===== src/rtl/tetris_move_ctrl.sv =====
// Movement controller for the active Tetris piece.
// Spawns pieces, turns MCU commands and gravity ticks into candidate positions,
// asks an external checker for collisions and requests a board write on lock.
// Piece word layout (14 bits): {type[2:0], rot[1:0], x[3:0], y[4:0]}.
module tetris_move_ctrl #(
    parameter logic [3:0] X_SPAWN = 4'd3,
    parameter logic [4:0] Y_SPAWN = 5'd0
) (
    input  logic        clk,
    input  logic        rst_n,
    input  logic [2:0]  cmd,
    input  logic        cmd_valid,
    output logic        cmd_ready,
    input  logic        gravity_tick,
    input  logic [2:0]  spawn_type,
    output logic        chk_req,
    output logic [13:0] chk_piece,
    input  logic        chk_ack,
    input  logic        chk_collide,
    output logic        lock_req,
    input  logic        lock_done,
    output logic [13:0] active,
    output logic        piece_valid,
    output logic        game_over
);

    typedef enum logic [2:0] {
        SPAWN,
        CHK_SPAWN,
        READY,
        CHECK,
        LOCK,
        OVER
    } state_t;

    typedef enum logic [2:0] {
        CMD_NONE      = 3'd0,
        CMD_LEFT      = 3'd1,
        CMD_RIGHT     = 3'd2,
        CMD_ROTATE    = 3'd3,
        CMD_SOFT_DROP = 3'd4
    } command_t;

    state_t     state;
    logic       grav_pend;
    logic       fall;      // candidate came from gravity or soft drop
    logic [1:0] rot;
    logic [3:0] x;
    logic [4:0] y;

    // Field views of the current piece
    always_comb begin
        rot = active[10:9];
        x   = active[8:5];
        y   = active[4:0];
    end

    // Controller FSM; every output is a register updated here
    always_ff @(posedge clk or negedge rst_n) begin
        if (!rst_n) begin
            state       <= SPAWN;
            grav_pend   <= 1'b0;
            fall        <= 1'b0;
            active      <= '0;
            chk_piece   <= '0;
            piece_valid <= 1'b0;
            game_over   <= 1'b0;
            cmd_ready   <= 1'b0;
            chk_req     <= 1'b0;
            lock_req    <= 1'b0;
        end else begin
            if (gravity_tick && state != OVER)
                grav_pend <= 1'b1;

            case (state)
                SPAWN: begin
                    chk_piece <= {spawn_type, 2'd0, X_SPAWN, Y_SPAWN};
                    chk_req   <= 1'b1;
                    state     <= CHK_SPAWN;
                end

                CHK_SPAWN: begin
                    if (chk_req && chk_ack) begin
                        chk_req <= 1'b0;
                        if (chk_collide) begin
                            game_over <= 1'b1;
                            state     <= OVER;
                        end else begin
                            active      <= chk_piece;
                            piece_valid <= 1'b1;
                            cmd_ready   <= !(grav_pend || gravity_tick);
                            state       <= READY;
                        end
                    end
                end

                READY: begin
                    if (grav_pend) begin
                        // A tick landing in the same cycle stays pending for the next step
                        grav_pend <= gravity_tick;
                        cmd_ready <= 1'b0;
                        fall      <= 1'b1;
                        if (y == 5'd31) begin
                            lock_req <= 1'b1;
                            state    <= LOCK;
                        end else begin
                            chk_piece <= {active[13:5], y + 5'd1};
                            chk_req   <= 1'b1;
                            state     <= CHECK;
                        end
                    end else if (cmd_valid && cmd_ready) begin
                        // Default: launch a check; rejected/no-op commands override below
                        cmd_ready <= 1'b0;
                        chk_req   <= 1'b1;
                        fall      <= 1'b0;
                        state     <= CHECK;
                        case (cmd)
                            CMD_LEFT: begin
                                chk_piece <= {active[13:9], x - 4'd1, y};
                                if (x == 4'd0) begin
                                    chk_req   <= 1'b0;
                                    cmd_ready <= !gravity_tick;
                                    state     <= READY;
                                end
                            end
                            CMD_RIGHT: begin
                                chk_piece <= {active[13:9], x + 4'd1, y};
                                if (x == 4'd15) begin
                                    chk_req   <= 1'b0;
                                    cmd_ready <= !gravity_tick;
                                    state     <= READY;
                                end
                            end
                            CMD_ROTATE: begin
                                chk_piece <= {active[13:11], rot + 2'd1, active[8:0]};
                            end
                            CMD_SOFT_DROP: begin
                                chk_piece <= {active[13:5], y + 5'd1};
                                fall      <= 1'b1;
                                if (y == 5'd31) begin
                                    chk_req  <= 1'b0;
                                    lock_req <= 1'b1;
                                    state    <= LOCK;
                                end
                            end
                            default: begin
                                chk_req   <= 1'b0;
                                cmd_ready <= !gravity_tick;
                                state     <= READY;
                            end
                        endcase
                    end else begin
                        cmd_ready <= !gravity_tick;
                    end
                end

                CHECK: begin
                    if (chk_req && chk_ack) begin
                        chk_req <= 1'b0;
                        if (chk_collide && fall) begin
                            lock_req <= 1'b1;
                            state    <= LOCK;
                        end else begin
                            if (!chk_collide)
                                active <= chk_piece;
                            cmd_ready <= !(grav_pend || gravity_tick);
                            state     <= READY;
                        end
                    end
                end

                LOCK: begin
                    if (lock_done) begin
                        lock_req    <= 1'b0;
                        piece_valid <= 1'b0;
                        grav_pend   <= 1'b0;
                        state       <= SPAWN;
                    end
                end

                OVER: begin
                end

                default: state <= SPAWN;
            endcase
        end
    end

endmodule


===== config.mk =====
export PLATFORM = asap7
export DESIGN_NAME = tetris_move_ctrl
export DESIGN_NICKNAME = d
export VERILOG_FILES = /design/src/rtl/tetris_move_ctrl.sv
export SDC_FILE = /design/constraint.sdc
export NUM_CORES = 1
export LEC_CHECK = 0
export BUFFER_PORTS_ARGS = -buffer_cell BUFx2_ASAP7_75t_R
export CORE_ASPECT_RATIO = 1.75
export CORE_MARGIN = 2
export CORE_UTILIZATION = 51
export CORNER = BC
export CTS_BUF_LIST = BUFx4_ASAP7_75t_R BUFx8_ASAP7_75t_R BUFx16f_ASAP7_75t_R
export DETAILED_ROUTE_END_ITERATION = 7
export PLACE_DENSITY = 0.76
export SETUP_SLACK_MARGIN = 20.0
export SLEW_MARGIN = 5
export SYNTH_ARGS = -nofsm -noshare
export SYNTH_HDL_FRONTEND = slang
export SYNTH_SLANG_ARGS = --single-unit

===== constraint.sdc =====
# times in ps, capacitances in fF
create_clock -name clk -period 210 [get_ports clk]
set_clock_uncertainty 15 [all_clocks]
set_input_delay 42 -clock clk [delete_from_list [all_inputs] [get_ports clk]]
set_output_delay 42 -clock clk [all_outputs]
set_load 0.5 [all_outputs]

===== asap7_excerpts/config.mk =====
# Some lines of asap7/config.mk
# A value set with ?= is a default, which the design's own settings replace.
export DONT_USE_CELLS          = *x1p*_ASAP7* *xp*_ASAP7*
export DONT_USE_CELLS          += SDF* ICG*
export IO_PLACER_H             ?= M4
export IO_PLACER_V             ?= M5
export PLACE_DENSITY ?= 0.60
export MIN_ROUTING_LAYER       ?= M2
export MIN_CLK_ROUTING_LAYER   ?= M4
export MAX_ROUTING_LAYER       ?= M7

===== asap7_excerpts/tech.lef =====
# Some lines of asap7/lef/asap7_tech_1x_201209.lef
LAYER M1
  TYPE ROUTING ;
  DIRECTION VERTICAL ;
  PITCH 0.036 ;
  WIDTH 0.018 ;
END M1
LAYER M2
  TYPE ROUTING ;
  DIRECTION HORIZONTAL ;
  WIDTH 0.018 ;
  PITCH 0.045 0.036 ;
END M2
LAYER M3
  TYPE ROUTING ;
  DIRECTION VERTICAL ;
  PITCH 0.036 ;
  WIDTH 0.018 ;
END M3
LAYER M4
  TYPE ROUTING ;
  DIRECTION HORIZONTAL ;
  PITCH 0.048 ;
  WIDTH 0.024 ;
END M4
LAYER M5
  TYPE ROUTING ;
  DIRECTION VERTICAL ;
  PITCH 0.048 ;
  WIDTH 0.024 ;
END M5
LAYER M6
  TYPE ROUTING ;
  DIRECTION HORIZONTAL ;
  PITCH 0.064 ;
  WIDTH 0.032 ;
END M6
LAYER M7
  TYPE ROUTING ;
  DIRECTION VERTICAL ;
  PITCH 0.064 ;
  WIDTH 0.032 ;
  TYPE ROUTING ;
  DIRECTION VERTICAL ;
END M7
# Some lines of asap7/lef/asap7sc7p5t_28_R_1x_220121a.lef
SITE asap7sc7p5t
  CLASS CORE ;
  SIZE 0.054 BY 0.270 ;
END asap7sc7p5t

===== asap7_excerpts/setRC.tcl =====
# Some lines of asap7/setRC.tcl
# Resistance in kohm and capacitance in fF, per um of wire. Final timing uses extracted values instead.
set_layer_rc -layer M2 -resistance 4.62311E-02 -capacitance 1.84542E-01
set_layer_rc -layer M3 -resistance 3.63251E-02 -capacitance 1.53955E-01
set_layer_rc -layer M4 -resistance 2.03083E-02 -capacitance 1.89434E-01
set_layer_rc -layer M5 -resistance 1.93005E-02 -capacitance 1.71593E-01
set_layer_rc -layer M6 -resistance 1.18619E-02 -capacitance 1.76146E-01
set_layer_rc -layer M7 -resistance 1.25311E-02 -capacitance 1.47030E-01
set_wire_rc -signal -resistance 3.23151E-02 -capacitance 1.73323E-01
set_wire_rc -clock -resistance 5.13971E-02 -capacitance 1.44549E-01

===== asap7_excerpts/cells.lib =====
/* Parts of the Liberty data used for synthesis and timing (excerpt, values as in the source). It
   holds, for a selection of cell families, the type with the most instances after synthesis (run
   1). Some cells of the worst setup path after synthesis (run 1) are included. Some of that path's
   arcs have their delay table, in full. Where several tables fit an arc's edges, the slowest sets
   its delay; tables that set no delay on this path are left out. Further tables are examples, with
   their first few index points only. Units and nominal conditions, the same in each file, are given
   once. Other cells, attributes and tables are omitted. */
/* asap7/lib/NLDM/asap7sc7p5t_AO_RVT_FF_nldm_211120.lib.gz */
library (asap7sc7p5t_AO_RVT_FF_nldm_211120) {
  delay_model : table_lookup;
  capacitive_load_unit (1,ff);
  leakage_power_unit : "1pW";
  time_unit : "1ps";
  voltage_unit : "1V";
  nom_temperature : 0;
  nom_voltage : 0.77;
  operating_conditions (PVT_0P77V_0C) {
    process : 1;
    temperature : 0;
    voltage : 0.77;
  }
  lu_table_template (delay_template_7x7_x1) {
    variable_1 : input_net_transition;
    variable_2 : total_output_net_capacitance;
  }
  cell (AO22x2_ASAP7_75t_R) {
    area : 0.1458;
    pin (Y) {
      direction : output;
      function : "(A1 * A2) + (B1 * B2)";
      timing () {
        related_pin : "A2";
        timing_sense : positive_unate;
        timing_type : combinational;
        when : "(A1 * !B1 * !B2)";
        cell_rise (delay_template_7x7_x1) {
          index_1 ("5, 10, 20, 40, 80, 160, 320");
          index_2 ("1.44, 2.88, 5.76, 11.52, 23.04, 46.08, 92.16");
          values ( \
            "16.8423, 19.4029, 23.7913, 31.7595, 47.1249, 77.5779, 138.354", \
            "18.3002, 20.8601, 25.2504, 33.2265, 48.5879, 79.0506, 139.833", \
            "21.1913, 23.7005, 28.0964, 36.0626, 51.4259, 81.886, 142.667", \
            "25.5894, 28.1751, 32.6089, 40.636, 56.0098, 86.4955, 147.277", \
            "31.5055, 34.1831, 38.611, 46.6224, 62.1762, 92.6759, 153.476", \
            "39.2209, 42.058, 46.615, 54.6124, 69.9468, 100.526, 161.657", \
            "48.9349, 52.1486, 57.0374, 65.2579, 80.7171, 111.021, 171.895" \
          );
        }
      }
    }
    pin (A1) {
      direction : input;
      capacitance : 0.572704;
    }
    pin (A2) {
      direction : input;
      capacitance : 0.622443;
    }
    pin (B1) {
      direction : input;
      capacitance : 0.609381;
    }
    pin (B2) {
      direction : input;
      capacitance : 0.648766;
    }
  }
}
/* asap7/lib/NLDM/asap7sc7p5t_INVBUF_RVT_FF_nldm_220122.lib.gz */
library (asap7sc7p5t_INVBUF_RVT_FF_nldm_211120) {
  lu_table_template (delay_template_7x7_x1) {
    variable_1 : input_net_transition;
    variable_2 : total_output_net_capacitance;
  }
  cell (BUFx12f_ASAP7_75t_R) {
    area : 0.26244;
    pin (Y) {
      direction : output;
      function : "A";
      timing () {
        related_pin : "A";
        timing_sense : positive_unate;
        timing_type : combinational;
        cell_rise (delay_template_7x7_x1) {
          index_1 ("5, 10, 20, 40, 80, 160, 320");
          index_2 ("5.76, 11.52, 23.04, 46.08, 92.16, 184.32, 368.64");
          values ( \
            "11.7695, 13.6289, 16.8438, 22.693, 33.9706, 56.3319, 100.961", \
            "13.2901, 15.1454, 18.3575, 24.2125, 35.4957, 57.8589, 102.44", \
            "15.7783, 17.655, 20.8807, 26.7487, 38.0435, 60.4112, 105.031", \
            "19.1883, 21.0962, 24.3763, 30.2871, 41.639, 64.019, 108.627", \
            "23.5832, 25.5927, 28.9187, 34.8112, 46.1412, 68.6625, 113.301", \
            "29.0419, 31.2327, 34.75, 40.7354, 52.1633, 74.497, 118.995", \
            "35.1259, 37.5945, 41.4923, 47.8605, 59.261, 81.5759, 126.105" \
          );
        }
      }
    }
    pin (A) {
      direction : input;
      capacitance : 2.60175;
    }
  }
  cell (INVx1_ASAP7_75t_R) {
    area : 0.04374;
    leakage_power () {
      value : 32.6162;
    }
    pin (Y) {
      direction : output;
      function : "!A";
    }
    pin (A) {
      direction : input;
      capacitance : 0.683716;
    }
  }
}
/* asap7/lib/NLDM/asap7sc7p5t_OA_RVT_FF_nldm_211120.lib.gz */
library (asap7sc7p5t_OA_RVT_FF_nldm_211120) {
  cell (OA21x2_ASAP7_75t_R) {
    area : 0.10206;
    leakage_power () {
      value : 118.393;
    }
    pin (Y) {
      direction : output;
      function : "(A1 * B) + (A2 * B)";
    }
    pin (A1) {
      direction : input;
      capacitance : 0.618357;
    }
    pin (A2) {
      direction : input;
      capacitance : 0.64849;
    }
    pin (B) {
      direction : input;
      capacitance : 0.636321;
    }
  }
}
/* asap7/lib/NLDM/asap7sc7p5t_SIMPLE_RVT_FF_nldm_211120.lib.gz */
library (asap7sc7p5t_SIMPLE_RVT_FF_nldm_250407) {
  lu_table_template (delay_template_7x7) {
    variable_1 : input_net_transition;
    variable_2 : total_output_net_capacitance;
  }
  cell (OR3x1_ASAP7_75t_R) {
    area : 0.08748;
    cell_leakage_power : 72.8067;
    leakage_power () {
      value : 72.8067;
    }
    pin (Y) {
      direction : output;
      function : "(A) + (B) + (C)";
      timing () {
        related_pin : "A";
        timing_sense : positive_unate;
        timing_type : combinational;
        cell_fall (delay_template_7x7) {
          index_1 ("5, 10, 20, 40, 80, 160, 320");
          index_2 ("0.72, 1.44, 2.88, 5.76, 11.52, 23.04, 46.08");
          values ( \
            "17.9991, 20.5635, 24.8166, 32.2026, 45.8747, 72.5993, 125.823", \
            "19.2306, 21.7854, 26.045, 33.4353, 47.1098, 73.841, 127.065", \
            "22.079, 24.6317, 28.8915, 36.2849, 49.9621, 76.7037, 129.928", \
            "26.5332, 29.1725, 33.542, 41.0852, 54.8386, 81.5859, 134.822", \
            "33.1559, 35.8486, 40.2492, 47.8224, 61.7935, 88.764, 142.04", \
            "43.2044, 46.103, 50.6897, 58.3465, 72.2511, 99.2284, 152.798", \
            "59.3552, 62.4705, 67.4788, 75.4555, 89.3861, 116.242, 169.615" \
          );
        }
      }
    }
    pin (A) {
      direction : input;
      capacitance : 0.653695;
    }
    pin (B) {
      direction : input;
      capacitance : 0.613187;
    }
    pin (C) {
      direction : input;
      capacitance : 0.646268;
    }
  }
}
/* asap7/lib/NLDM/asap7sc7p5t_SEQ_RVT_FF_nldm_220123.lib */
library (asap7sc7p5t_SEQ_RVT_FF_nldm_220123) {
  power_lut_template (passive_power_template_7x1) {
    variable_1 : input_transition_time;
  }
  cell (DFFASRHQNx1_ASAP7_75t_R) {
    area : 0.37908;
    leakage_power () {
      value : 190.671;
    }
    pin (QN) {
      direction : output;
      function : "IQN";
    }
    pin (CLK) {
      direction : input;
      capacitance : 0.503152;
      internal_power () {
        when : "(!D * !RESETN * !SETN * !QN)";
        rise_power (passive_power_template_7x1) {
          index_1 ("5, 10");
          values ( \
            "0.3345, 0.32966" \
          );
        }
      }
    }
    pin (D) {
      direction : input;
      capacitance : 0.623429;
    }
    pin (RESETN) {
      direction : input;
      capacitance : 0.802909;
    }
    pin (SETN) {
      direction : input;
      capacitance : 1.16446;
    }
    ff (IQN,IQNN) {
      clear : "!SETN";
      clocked_on : "CLK";
      next_state : "!D";
      preset : "!RESETN";
    }
  }
}

# Cells and area after synthesis (run 1), for the excerpt's cell types

Cells by type:

| cell type        | number | area (µm²) |
|---|---|---|
| INVx1            | 43     | 1.881 |
| DFFASRHQNx1      | 38     | 14.405 |
| OR3x1            | 28     | 2.449 |
| OA21x2           | 20     | 2.041 |
| AO22x2           | 2      | 0.292 |
| BUFx12f          | 1      | 0.262 |
| other types (30) | 128    | 13.938 |
| all cells        | 260    | 35.269 |

# Cell delays on the worst setup path before layout (run 1)

Ideal clock, no wire load.

Kind: reg-to-reg
Clock arrival at the launching flip-flop: 0.0 ps

Arcs:

| cell type   | arc       | transitions  | slew at the input (ps) | output load (fF) | cell delay (ps) |
|---|---|---|---|---|---|
| DFFASRHQNx1 | CLK to QN | rise to fall | 0.0                    | 2.99             | 45.6 |
| OR3x1       | A to Y    | fall to fall | 27.4                   | 0.63             | 23.4 |
| OR4x1       | D to Y    | fall to fall | 8.5                    | 3.45             | 35.2 |
| AO31x2      | A2 to Y   | fall to fall | 23.8                   | 5.53             | 23.6 |
| NAND2x2     | B to Y    | fall to rise | 16.8                   | 4.50             | 14.4 |
| BUFx12f     | A to Y    | rise to rise | 19.1                   | 10.58            | 17.1 |
| AO22x2      | A2 to Y   | rise to rise | 10.1                   | 0.62             | 16.9 |

Arrival: 176.2 ps
Required time: 180.3 ps
Path slack: 4.1 ps

==> run summary, run 1 <==
The antenna diode count came out at 0. For this run, asynchronously set or reset flops after synthesis account for 100%. The first global-routing pass estimated 1330 um of wire.

The global routing stage identified its most utilized layer as M3. STA puts the critical path data required time at 225 ps. The adder and majority gate portion of the synthesized area is 0.579%. The share of the synthesized netlist area taken by xor and xnor gates is 3.64%.

The routed via count divided by cell count came out at 6.14. The filler cell count in the final layout came out at 393. The most instantiated flip-flop cell in the synthesis netlist is DFFASRHQNx1. Summing the areas of all compound-gate instances in the mapped netlist gives 26.0% of the synthesized area. The via count of the first global-routing pass came out at 2653. The total chip power came out at 0.454 mW.

The width of the chip came out at 10.3 um. The combinational family with the most area after synthesis is compound AO/OA/AOI/OAI gates. The cell leakage power came out at 28.6 nW. The level count of the clock H-tree is 2. The critical path is of the reg -> reg type. Setup violations remaining at the end of the flow were counted as 0.

The clock passes through at most 2 buffers. The clock period could shrink to 203 ps. The post-route clock period utilization came out at 96.6%.

The number of port buffers is 45. The synthesized netlist occupies a cell area of 35.3 um^2. The kind of cell adding the most delay to the critical path is flip-flops.

For this configuration, the core starts out at a cell density of 52.6%. The fraction of the mapped netlist area in simple logic gates came out at 19.7%. The net total in the final layout is 389. For this run, global-route usage on M2 was measured as 12.3%.

STA classifies the critical path endpoint as a flop. The total congestion overflow after global routing is 0. The proportion of netlist area held by the largest area contributor is 40.8%.

Routability-driven placement finished with a final weighted congestion of 0.535. The routed length per instance is 1.82 um. The M3 usage came out at 15.2%. The total number of clock tree sinks came out at 38. In the final layout, the share of cells above drive strength 1 is 41.0%. The synthesized netlist cell count is 260. For the worst setup path, the data arrival time is 218 ps. The die covers 154 um^2.

The number of rows created at floorplan came out at 40. In the routed design, unresolved DRC markers number 0. Sorting the synthesized cells by area gives the leading types as DFFASRHQNx1 41%, OR3x1 6.9%, OA21x2 5.8%. In this run the clock root is driven by a BUFx4. The path class of the tightest hold or removal check is in -> async. The pin count of the biggest net entering global routing is 39. The kind of start point of the critical path is a flop. Counting distinct cell types in the post-synthesis netlist gives 36. For this design, the slowest cell found on the critical path is DFFASRHQNx1.

The M4 demand-to-capacity share in global routing is 1.98%. The commonest cells after synthesis are 43 x INVx1, 38 x DFFASRHQNx1, 28 x OR3x1. The detailed-route via count came out at 2798. The largest total area in the synthesized netlist belongs to DFFASRHQNx1. The number of placed I/O pins came out at 46.

A synthesized cell averages 0.136 um^2. The clock latency on the worst-skew pair came out at 43 ps. The final hold violation count came to 0. The count of warnings emitted by yosys is 1.

The peak supply drop came out at 0.00399 V. The final layout contains routed wiring with a total length of 828 um. The number of synthesized register bits came out at 38.

The region available for standard cell placement spans 67.1 um^2. The sum of negative setup slack is 0 ps. The sequential-to-total area share from yosys stat came out at 40.8%. The detail route stage leaves a number of antenna-violating nets equal to 0. The run finished with clean final reports. The clock input transition at the sequential cells of the worst setup and hold paths is 20 ps.

The total track usage is 6.57%. The detailed-router iteration count before antenna repair is 4. The count of maximum capacitance violations is 0. The combined buffer and inverter count along the critical path is 1. Yosys instantiated no cell more often than INVx1. In this run, the number of DRC markers left after iteration 0 of detailed routing was 61. The die is 15.0 um tall. The number of buffers added by the clock tree synthesis step is 5. From synthesis to final layout, the design area changed by 30.1%.

The largest single stage delay on the critical path is 57 ps. The maximum net fanout on the critical path came out at 9. Traced cell by cell, the critical path runs through BUFx6f > OR4x1 > AO31x2 > NAND2x2 > AO22x2. Dividing total power by cell area gives a power density of 9900 nW/um^2. The number of slew-limit violations in the final report came out at 0.

The worst pin sits at a relative slew slack of 56.8%. The HPWL after detailed placement is 636 um. For the pin with the worst max-slew slack, the measured transition is 138 ps.

Setup repair after global routing could not meet its margin everywhere. The TritonCTS clock tree is done. For this run, the top clock speed supported by timing is 4930 MHz.
==> sequential cells by signal, summed over array words and instances (netlist names) <==
| signal | count |
|---|---|
| cmd_ready | 1 |
| grav_pend | 1 |
| fall | 1 |
| chk_req | 1 |
| game_over | 1 |
| active | 14 |
| chk_piece | 14 |
| state | 3 |
| lock_req | 1 |
| piece_valid | 1 |
==> kinds of logic after synthesis <==
logic type | after synthesis
other | 1
AO/OA/AOI/OAI | 80
AND/OR/NAND/NOR | 75
adder cells (fa/ha/maj) | 1
XOR/XNOR | 8
buffers and inverters | 57
flip-flops | 38
==> layout make-up <==
cell class              count  area [um^2]  area share, %
tie cells                  38         1.66           3.62
clock buffers               5        0.510           1.11
inverters                  45         2.16           4.70
repair buffers             82         6.68           14.5
clock inverters             3        0.248          0.540
flip-flops and latches     38         14.4           31.4
multi-input cells         165         17.9           39.0
well taps                  80         2.33           5.08
==> what timing repair did <==
action / in CTS / in global routing
hold endpoints to repair: 0 / 1
gates resized for setup: 5 / 8
gates cloned: 1 / 0
pin swaps: 9 / 4
endpoints found under the setup margin: 30 / 24
setup buffers: 12 / 2
hold buffers: 0 / 1
==> worst register-to-register path, stage delays in order, from the launching register on <==
cell and delay (ps):
DFFASRHQNx1 57, BUFx6f 21, OR4x1 33, AO31x2 23, NAND2x2 18, AO22x2 23
==> placed cells by master (no fill, tap or decap), types with 7 or more instances in the layout <==
| cell type | instances |
|---|---|
| BUFx3 | 33 |
| BUFx2 | 46 |
| AOI21x1 | 16 |
| TIEHIx1 | 38 |
| OA21x2 | 20 |
| OR3x1 | 28 |
| XNOR2x2 | 7 |
| NAND2x1 | 16 |
| AO21x1 | 14 |
| INVx1 | 36 |
| INVx2 | 7 |
| DFFASRHQNx1 | 38 |
==> layer usage <==
metal	wire length, um	vias up
M5	28	0
M6	0	0
M7	0	-
M2	262	1517
M1	-	1084
M4	77	28
M3	460	169
==> stage by stage <==
step	instances	setup WS, ps	util [%]	area (um^2)	hold slack, ps
finish	456	7.16	68.4	45.9	9.42
global route	456	4.90	68.4	45.9	10.3
CTS	453	9.24	67.8	45.5	4.85
detailed placement	432	4.20	64.7	43.4	22.8
global placement	432	5.14	64.7	43.4	22.0
floorplan	297	8.54	-	37.3	10.1
==> report_power, final <==
part | leakage, nW | total, mW | switching, mW | internal [mW]
registers | 4.34 | 0.202 | 0.00408 | 0.198
logic | 23.7 | 0.0790 | 0.0423 | 0.0367
clock network | 0.560 | 0.173 | 0.107 | 0.0658
total | 28.6 | 0.454 | 0.153 | 0.301
==> final timing paths <==
kind | start | endpoint | cells after the start | slack, ps
hold / removal | rst_n | cmd_ready | 2 | 9
min in group clk | gravity_tick | grav_pend | 4 | 12
setup reg to reg | grav_pend | chk_piece[3] | 5 | 7
setup / recovery | grav_pend | chk_piece[3] | 5 | 7
hold reg to reg | game_over | game_over | 1 | 22
max in group asynchronous | rst_n | chk_piece[4] | 2 | 134
No activity file was read; power rests on OpenSTA's default activity.
==> inputs of run 2 (changes only) <==
- clock period: 210 -> 170 ps (I/O delays scaled with it)
==> run 2 against run 1 <==
The flow now finishes with violations (negative setup slack). Combinational power is 53% higher. Worst hold slack got worse by 3.0 ps. Sequential share of layout area shrank 4.3 points. Via count is 13% higher.
==> run summary, run 2 (same netlist as run 1, synthesis figures left out) <==
The flow ran to the end, but the final reports show violations. The checks that failed: negative setup slack. The number of buffers added by the clock tree synthesis step came out at 5 (unchanged). The die outline area is 154 um^2 (unchanged). The length in cells of the worst reg-to-reg path was 5 (unchanged). In this run the critical register-to-register path is launched from active[3]. The power density over the cells came out at 11000 nW/um^2 (+11%). The number of port buffers came out at 45 (unchanged). The worst setup path is launched from a flop. The M2 layer wirelength in the final routing was 279 um (+6.5%). The peak supply drop is 0.00444 V (+11%).

The final design instance area without fill came out at 53.2 um^2 (+16%). The number of placed I/O pins is 46 (unchanged). The number of slew-limit violations in the final report is 0 (unchanged).

The worst setup margin is -23.6 ps (-30.8 ps). The routed via count divided by cell count came out at 6.06 (-1.2%). The width of the chip is 10.3 um (unchanged). The count of maximum capacitance violations is 0 (unchanged).

The layout overhead on the synthesized area is 50.7%. The post-route clock period utilization came out at 114% (+17 points). The y dimension of the die is 15.0 um (unchanged). The top cell types in the final layout, fill and taps aside, are 116 x BUFx3, 38 x DFFASRHQNx1, 38 x TIEHIx1, 28 x OR3x1, 27 x INVx1. The launch instance of the worst min-delay path is gravity_tick. The TritonCTS clock tree is done. The maximum net fanout on the critical path is 6 (-3). The worst setup path is of the reg -> reg kind. The reported net switching power was 0.177 mW (+16%).

The share of post-route cells with drive strength above 1 came to 51.4% (+10 points). The level count of the clock H-tree is 2 (unchanged). The critical path capture point type is a flop. The total track usage came to 7.34% (+0.77 points). The first-iteration detailed-routing DRC count is 97 (+59%). The detailed-route via count was 3153 (+13%).

The proportion of power drawn by flip-flops and latches is 42.7% (-1.8 points). The switching power share of the total is 30.3% (-3.5 points). The highest routing layer actually used is M5.

Setup repair after global routing could not meet its margin everywhere. The internal portion of total power is 0.408 mW (+36%). The remaining number of nets flagged by the antenna check after routing came out at 0 (unchanged).

The routed length on M3 is 549 um (+19%). The area after detailed placement is 46.2 um^2 (+6.5%). The global-route wire length before repair is 1460 um (+10%).

The proportion of power drawn by the clock network came out at 36.5% (-1.6 points). In this run the critical register-to-register path is captured at chk_piece[9]. The min-delay analysis places its worst path in the category in -> reg.

The transition at the pin with the smallest max-transition slack is 44.8 ps (-93.6 ps). For hold timing, the worst endpoint is grav_pend. The initial standard-cell utilization of the core came out at 52.6% (unchanged). The pin count of the biggest net entering global routing is 19 (-51%).

The HPWL after detailed placement came out at 686 um (+7.8%). The cell leakage power is 38.9 nW (+36%). The placer's final routability congestion estimate is 0.550 (+2.9%). The routed length per instance was 1.83 um (+0.51%). The clock latency on the worst-skew pair came out at 42 ps (about the same). The data arrival at the endpoint of the critical path is 208 ps (-10 ps). The largest registers in the layout are active: 14 flops, chk_piece: 14 flops, state: 3 flops. The via count of the first global-routing pass came to 2984 (+12%). The final routed DRC violation total came out at 0 (unchanged). The detailed-router iteration count before antenna repair came out at 4 (unchanged). The minimum setup slack among reg-to-reg paths is -24 ps (-31 ps). The worst slew margin relative to its limit is 86.0% (+29 points).

The net total in the final layout came out at 454 (+17%). The post-route core utilization came to 79.3% (+11 points). The antenna diode count is 0 (unchanged). The maximum number of buffers from clock root to sink came out at 2 (unchanged). The minimum clock period after layout is 194 ps (-9.20 ps). The total number of clock tree sinks is 38 (unchanged). The combinational power share is 20.7% (+3.3 points).

The detailed-routed wire length on M4 is 85 um (+10%). The placeable core area came out at 67.1 um^2 (unchanged). The total congestion overflow after global routing is 0 (unchanged).

The root buffer cell is BUFx4. The final hold violation count is 0 (unchanged). The number of rows created at floorplan came out at 40 (unchanged). The total of endpoints with negative setup slack in the final report is 46 (+46). The clock input transition at the sequential cells of the worst setup and hold paths came out at 16 ps (-3 ps). The number of instances on the worst hold path came out at 4.

Leaving out fill and tap cells, the most frequent cell in the layout is BUFx3. The fmax is 5160 MHz (+4.8%). The data required time of the critical path came to 185 ps (-40 ps). The total wirelength of the detailed-routed design came out at 949 um (+15%).
==> run 2: worst max path at each step <==
stage	startpoint	endpoint	slack, ps	depth (start not counted)
2_1_floorplan	active[2]	chk_piece[2]	-31	6
6_report	active[3]	chk_piece[9]	-24	5
3_3_place_gp	grav_pend	chk_req	-27	6
3_5_place_dp	cmd[1]	chk_piece[7]	-28	7
4_1_cts	grav_pend	chk_piece[1]	-23	5
5_1_grt	active[4]	chk_piece[11]	-26	6
==> run 2: power groups by stage <==
stage	clock, mW	sequential [mW]	combinational (mW)
floorplan	0	0.260	0.0588
global placement	0	0.258	0.0977
detailed placement	0	0.258	0.0985
CTS	0.215	0.250	0.116
global route	0.226	0.250	0.127
finish	0.214	0.250	0.121
==> run 2: final cells by class <==
type / count / area [um^2]
well taps: 80 / 2.33
clock buffers: 6 / 0.685
tie cells: 38 / 1.66
multi-input cells: 166 / 18.2
clock inverters: 1 / 0.0729
flip-flops and latches: 38 / 14.4
repair buffers: 146 / 13.5
inverters: 45 / 2.38
fillers: 339 / 13.9
==> run 2: per-layer routing <==
metal / vias up / track usage, %
M1: 1214 / -
M2: 1695 / 13.1
M3: 209 / 17.7
M4: 35 / 1.98
M5: 0 / 2.41
M6: 0 / 0
M7: - / 0
==> run 2: through the flow <==
step / setup slack (ps) / hold WS [ps] / cells / total power [mW] / setup TNS (ps)
4_1_cts: -22.7 / 4.31 / 503 / 0.581 / -523
5_1_grt: -26.1 / 6.98 / 520 / 0.603 / -734
3_5_place_dp: -27.5 / 22.8 / 461 / 0.356 / -567
2_1_floorplan: -30.9 / 2.10 / 297 / 0.318 / -457
6_report: -23.6 / 6.46 / 520 / 0.586 / -555
3_3_place_gp: -26.7 / 22.0 / 461 / 0.356 / -530
==> run 2: what timing repair did <==
| item | 4_1_cts | 5_1_grt |
|---|---|---|
| gates cloned | 3 | 0 |
| pin swaps | 35 | 12 |
| hold buffers | 3 | 0 |
| endpoints found under the setup margin | 71 | 71 |
| gates resized for setup | 63 | 7 |
| endpoints found under the hold margin | 32 | 0 |
| setup buffers | 29 | 17 |
==> run 2: critical path, cell delays in order, from the launching register on <==
cell	delay (ps)
DFFASRHQNx1	44
OR3x1	24
OR4x1	34
AO31x2	24
OA211x2	31
AOI21x1	9
==> inputs of run 3 (changes only) <==
- PLACE_DENSITY: 0.76 -> 0.75
==> run 3 against run 2 <==
The run still ends with negative setup slack unresolved. Register-to-register slack about the same. Via count increased by 0.25%. Global-route usage decreased by 0.29 points. Core utilization decreased by 0.96 points. First-iteration DRC count decreased by 8.2%. Clock-buffer cell count decreased by 1. Non-clock buffer count decreased by 3. Worst hold slack got worse by 2.2 ps. Clock power decreased by 3%. Die area unchanged. Routed wire length decreased by 2.0%. Critical path type unchanged. Largest power group unchanged. Highest routed layer unchanged.
==> run summary, run 3 (same netlist as run 1, synthesis figures left out) <==
The run finished, with violations left. The number of slew-limit violations in the final report was 0 (unchanged). The total track usage is 7.06% (-0.29 points). The number of rows created at floorplan was 40 (unchanged). The area used by sequential logic in the layout came out at 14.4 um^2 (unchanged).

The peak supply drop came out at 0.00470 V (+5.9%). The minimum clock period after layout is 194 ps (+0.424 ps). Walking the worst path, the cells encountered are BUFx6f > OR4x1 > AO31x2 > NAND2x2 > AO22x2.

The endpoint of the most critical register-to-register path is chk_piece[3]. The hold slack was 4.26 ps (-2.20 ps). The worst hold path begins at gravity_tick.

The HPWL after detailed placement was 667 um (-2.8%). The number of placed I/O pins came out at 46 (unchanged). The footprint of the multi-input gates came to 17.9 um^2 (-1.4%). The minimum setup slack among reg-to-reg paths is -24 ps (about the same).

The count of maximum capacitance violations came to 0 (unchanged). The routed via count divided by cell count is 6.11 (+0.84%). The die outline area came to 154 um^2 (unchanged).

The y dimension of the die came out at 15.0 um (unchanged). The number of buffers added by the clock tree synthesis step is 5 (unchanged). The total number of clock tree sinks came out at 38 (unchanged).

Among all stages on the critical path, the largest delay is contributed by DFFASRHQNx1. The routed length per instance is 1.80 um (-1.4%). The critical path capture point type is a flop. The detailed-router iteration count before antenna repair came to 4 (unchanged).

The length in cells of the worst reg-to-reg path is 5 (unchanged). The clock latency on the worst-skew pair is 43 ps (about the same). The maximum net fanout on the critical path came out at 9 (+3).

The maximum number of buffers from clock root to sink came out at 2 (unchanged). The placer's final routability congestion estimate was 0.555 (+0.87%). The hold-critical path endpoint is grav_pend. The final routed DRC violation total came out at 0 (unchanged). The pin count of the biggest net entering global routing is 39 (+20). The via count of the first global-routing pass is 3020 (+1.2%).

The checks that failed: negative setup slack. The net total in the final layout is 450 (-0.88%). The placeable core area came to 67.1 um^2 (unchanged). The worst setup margin is -24.1 ps (-0.424 ps). TritonCTS built the clock tree. The width of the chip came to 10.3 um (unchanged). The share of post-route cells with drive strength above 1 is 50.8% (-0.56 points). The total wirelength of the detailed-routed design was 930 um (-2.0%). The number of port buffers came out at 45 (unchanged). The power density over the cells came to 11100 nW/um^2 (+0.34%). From synthesis to final layout, the design area changed by 48.9%.

The level count of the clock H-tree came out at 2 (unchanged). The proportion of power drawn by flip-flops and latches is 43.0% (+0.3 points). The transition at the pin with the smallest max-transition slack is 62.4 ps (+17.6 ps). The number of instances on the worst hold path was 4 (unchanged). The switching power share of the total is 32.8% (+2.5 points). The largest stage delay on the critical path is 44 ps (about the same).

Leaving out fill and tap cells, the most frequent cells in the layout are 116 x BUFx3, 38 x DFFASRHQNx1, 38 x TIEHIx1, 28 x INVx1, 28 x OR3x1. The total of endpoints with negative setup slack in the final report came to 45 (-2.2%). The path category of the worst min-delay check is in -> reg. The fmax came out at 5150 MHz (-0.22%). The cell sitting at the root of the clock tree is a BUFx4. The worst slew margin relative to its limit is 80.5% (-5.5 points). The cell leakage power came out at 37.8 nW (-2.9%). The data required time of the critical path was 185 ps (about the same).

Leaving out fill and tap cells, the most frequent cell in the layout is BUFx3. The remaining number of nets flagged by the antenna check after routing came to 0 (unchanged). The reported net switching power is 0.190 mW (+7.3%). The total chip power is 0.581 mW (-0.87%). The total congestion overflow after global routing is 0 (unchanged). The data arrival at the endpoint of the critical path was 209 ps (about the same). The detailed-route via count was 3161 (+0.25%). The worst setup path is launched from a flop. The largest registers in the layout are active: 14 flops, chk_piece: 14 flops, state: 3 flops. The critical path in this run is classified as reg -> reg. The final hold violation count is 0 (unchanged). The global-route wire length before repair is 1420 um (-2.9%). The first-iteration detailed-routing DRC count came out at 89 (-8.2%).

The proportion of power drawn by the clock network came to 35.8% (-0.7 points). The antenna diode count came to 0 (unchanged). The internal portion of total power came out at 0.390 mW (-4.4%). The initial standard-cell utilization of the core is 52.6% (unchanged).

The post-route clock period utilization was 114% (+0.25 points). Setup repair after global routing could not meet its margin everywhere. The launch instance of the worst register-to-register path is grav_pend.

The clock input transition at the sequential cells of the worst setup and hold paths came out at 18 ps (about the same). The filler cell count in the final layout came out at 331 (-2.4%). The combinational power share was 21.2% (+0.5 points).
## run 3: timing repair
action | in CTS | in global routing
hold endpoints to repair | 38 | 0
pin swaps | 34 | 11
endpoints found under the setup margin | 71 | 71
cloned | 2 | 0
resized for setup | 62 | 3
setup buffers | 33 | 15
hold buffers | 2 | 0
## run 3: metal layers
layer | share of wire, % | GRT usage, % | wire (um) | up-vias
M7 | 0 | 0 | 0 | -
M6 | 0 | 0 | 0 | 0
M5 | 4.0 | 2.54 | 37 | 0
M4 | 9.2 | 1.96 | 86 | 42
M3 | 58 | 17.3 | 538 | 208
M2 | 29 | 12.0 | 267 | 1705
M1 | - | - | - | 1206
## run 3: cell type report
type	count	share of cell area, %
Inverter	45	4.50
Multi-Input combinational cell	165	34.1
Tap cell	80	4.44
Clock inverter	3	0.472
Sequential cell	38	27.4
Clock buffer	5	0.972
Timing Repair Buffer	143	25.0
Tie cell	38	3.16
## run 3: worst max path at each step
stage / start / endpoint / slack, ps / depth (start not counted)
global placement: grav_pend / chk_req / -26 / 6
finish: grav_pend / chk_piece[3] / -24 / 5
floorplan: active[2] / chk_piece[2] / -31 / 6
detailed placement: grav_pend / chk_req / -27 / 6
global route: active[4] / chk_piece[11] / -28 / 6
CTS: active[4] / chk_piece[4] / -21 / 6
## run 3: through the flow
stage / cell area [um^2] / setup TNS [ps] / std cells / setup WS [ps] / util [%]
detailed placement: 45.8 / -586 / 457 / -27.3 / 68.3
finish: 52.5 / -618 / 517 / -24.1 / 78.3
global route: 52.5 / -795 / 517 / -27.7 / 78.3
CTS: 51.2 / -577 / 502 / -21.3 / 76.3
floorplan: 37.5 / -457 / 297 / -30.9 / -
global placement: 45.8 / -546 / 457 / -25.9 / 68.3
## run 3: worst max-delay path, delay by kind of cell (launching register included)
family,cells,cell delay [ps]
DFF,1,44
and+or+nand+nor,2,55
buffers and inverters,1,18
AOI/OAI and AO/OA,2,45
## run 3: power by group through the flow
stage	Sequential (mW)	Clock (mW)	Combinational [mW]
after floorplan	0.260	0	0.0588
after global placement	0.258	0	0.0964
after detailed placement	0.258	0	0.0971
after CTS	0.250	0.210	0.119
after global routing	0.250	0.222	0.128
final	0.250	0.208	0.123
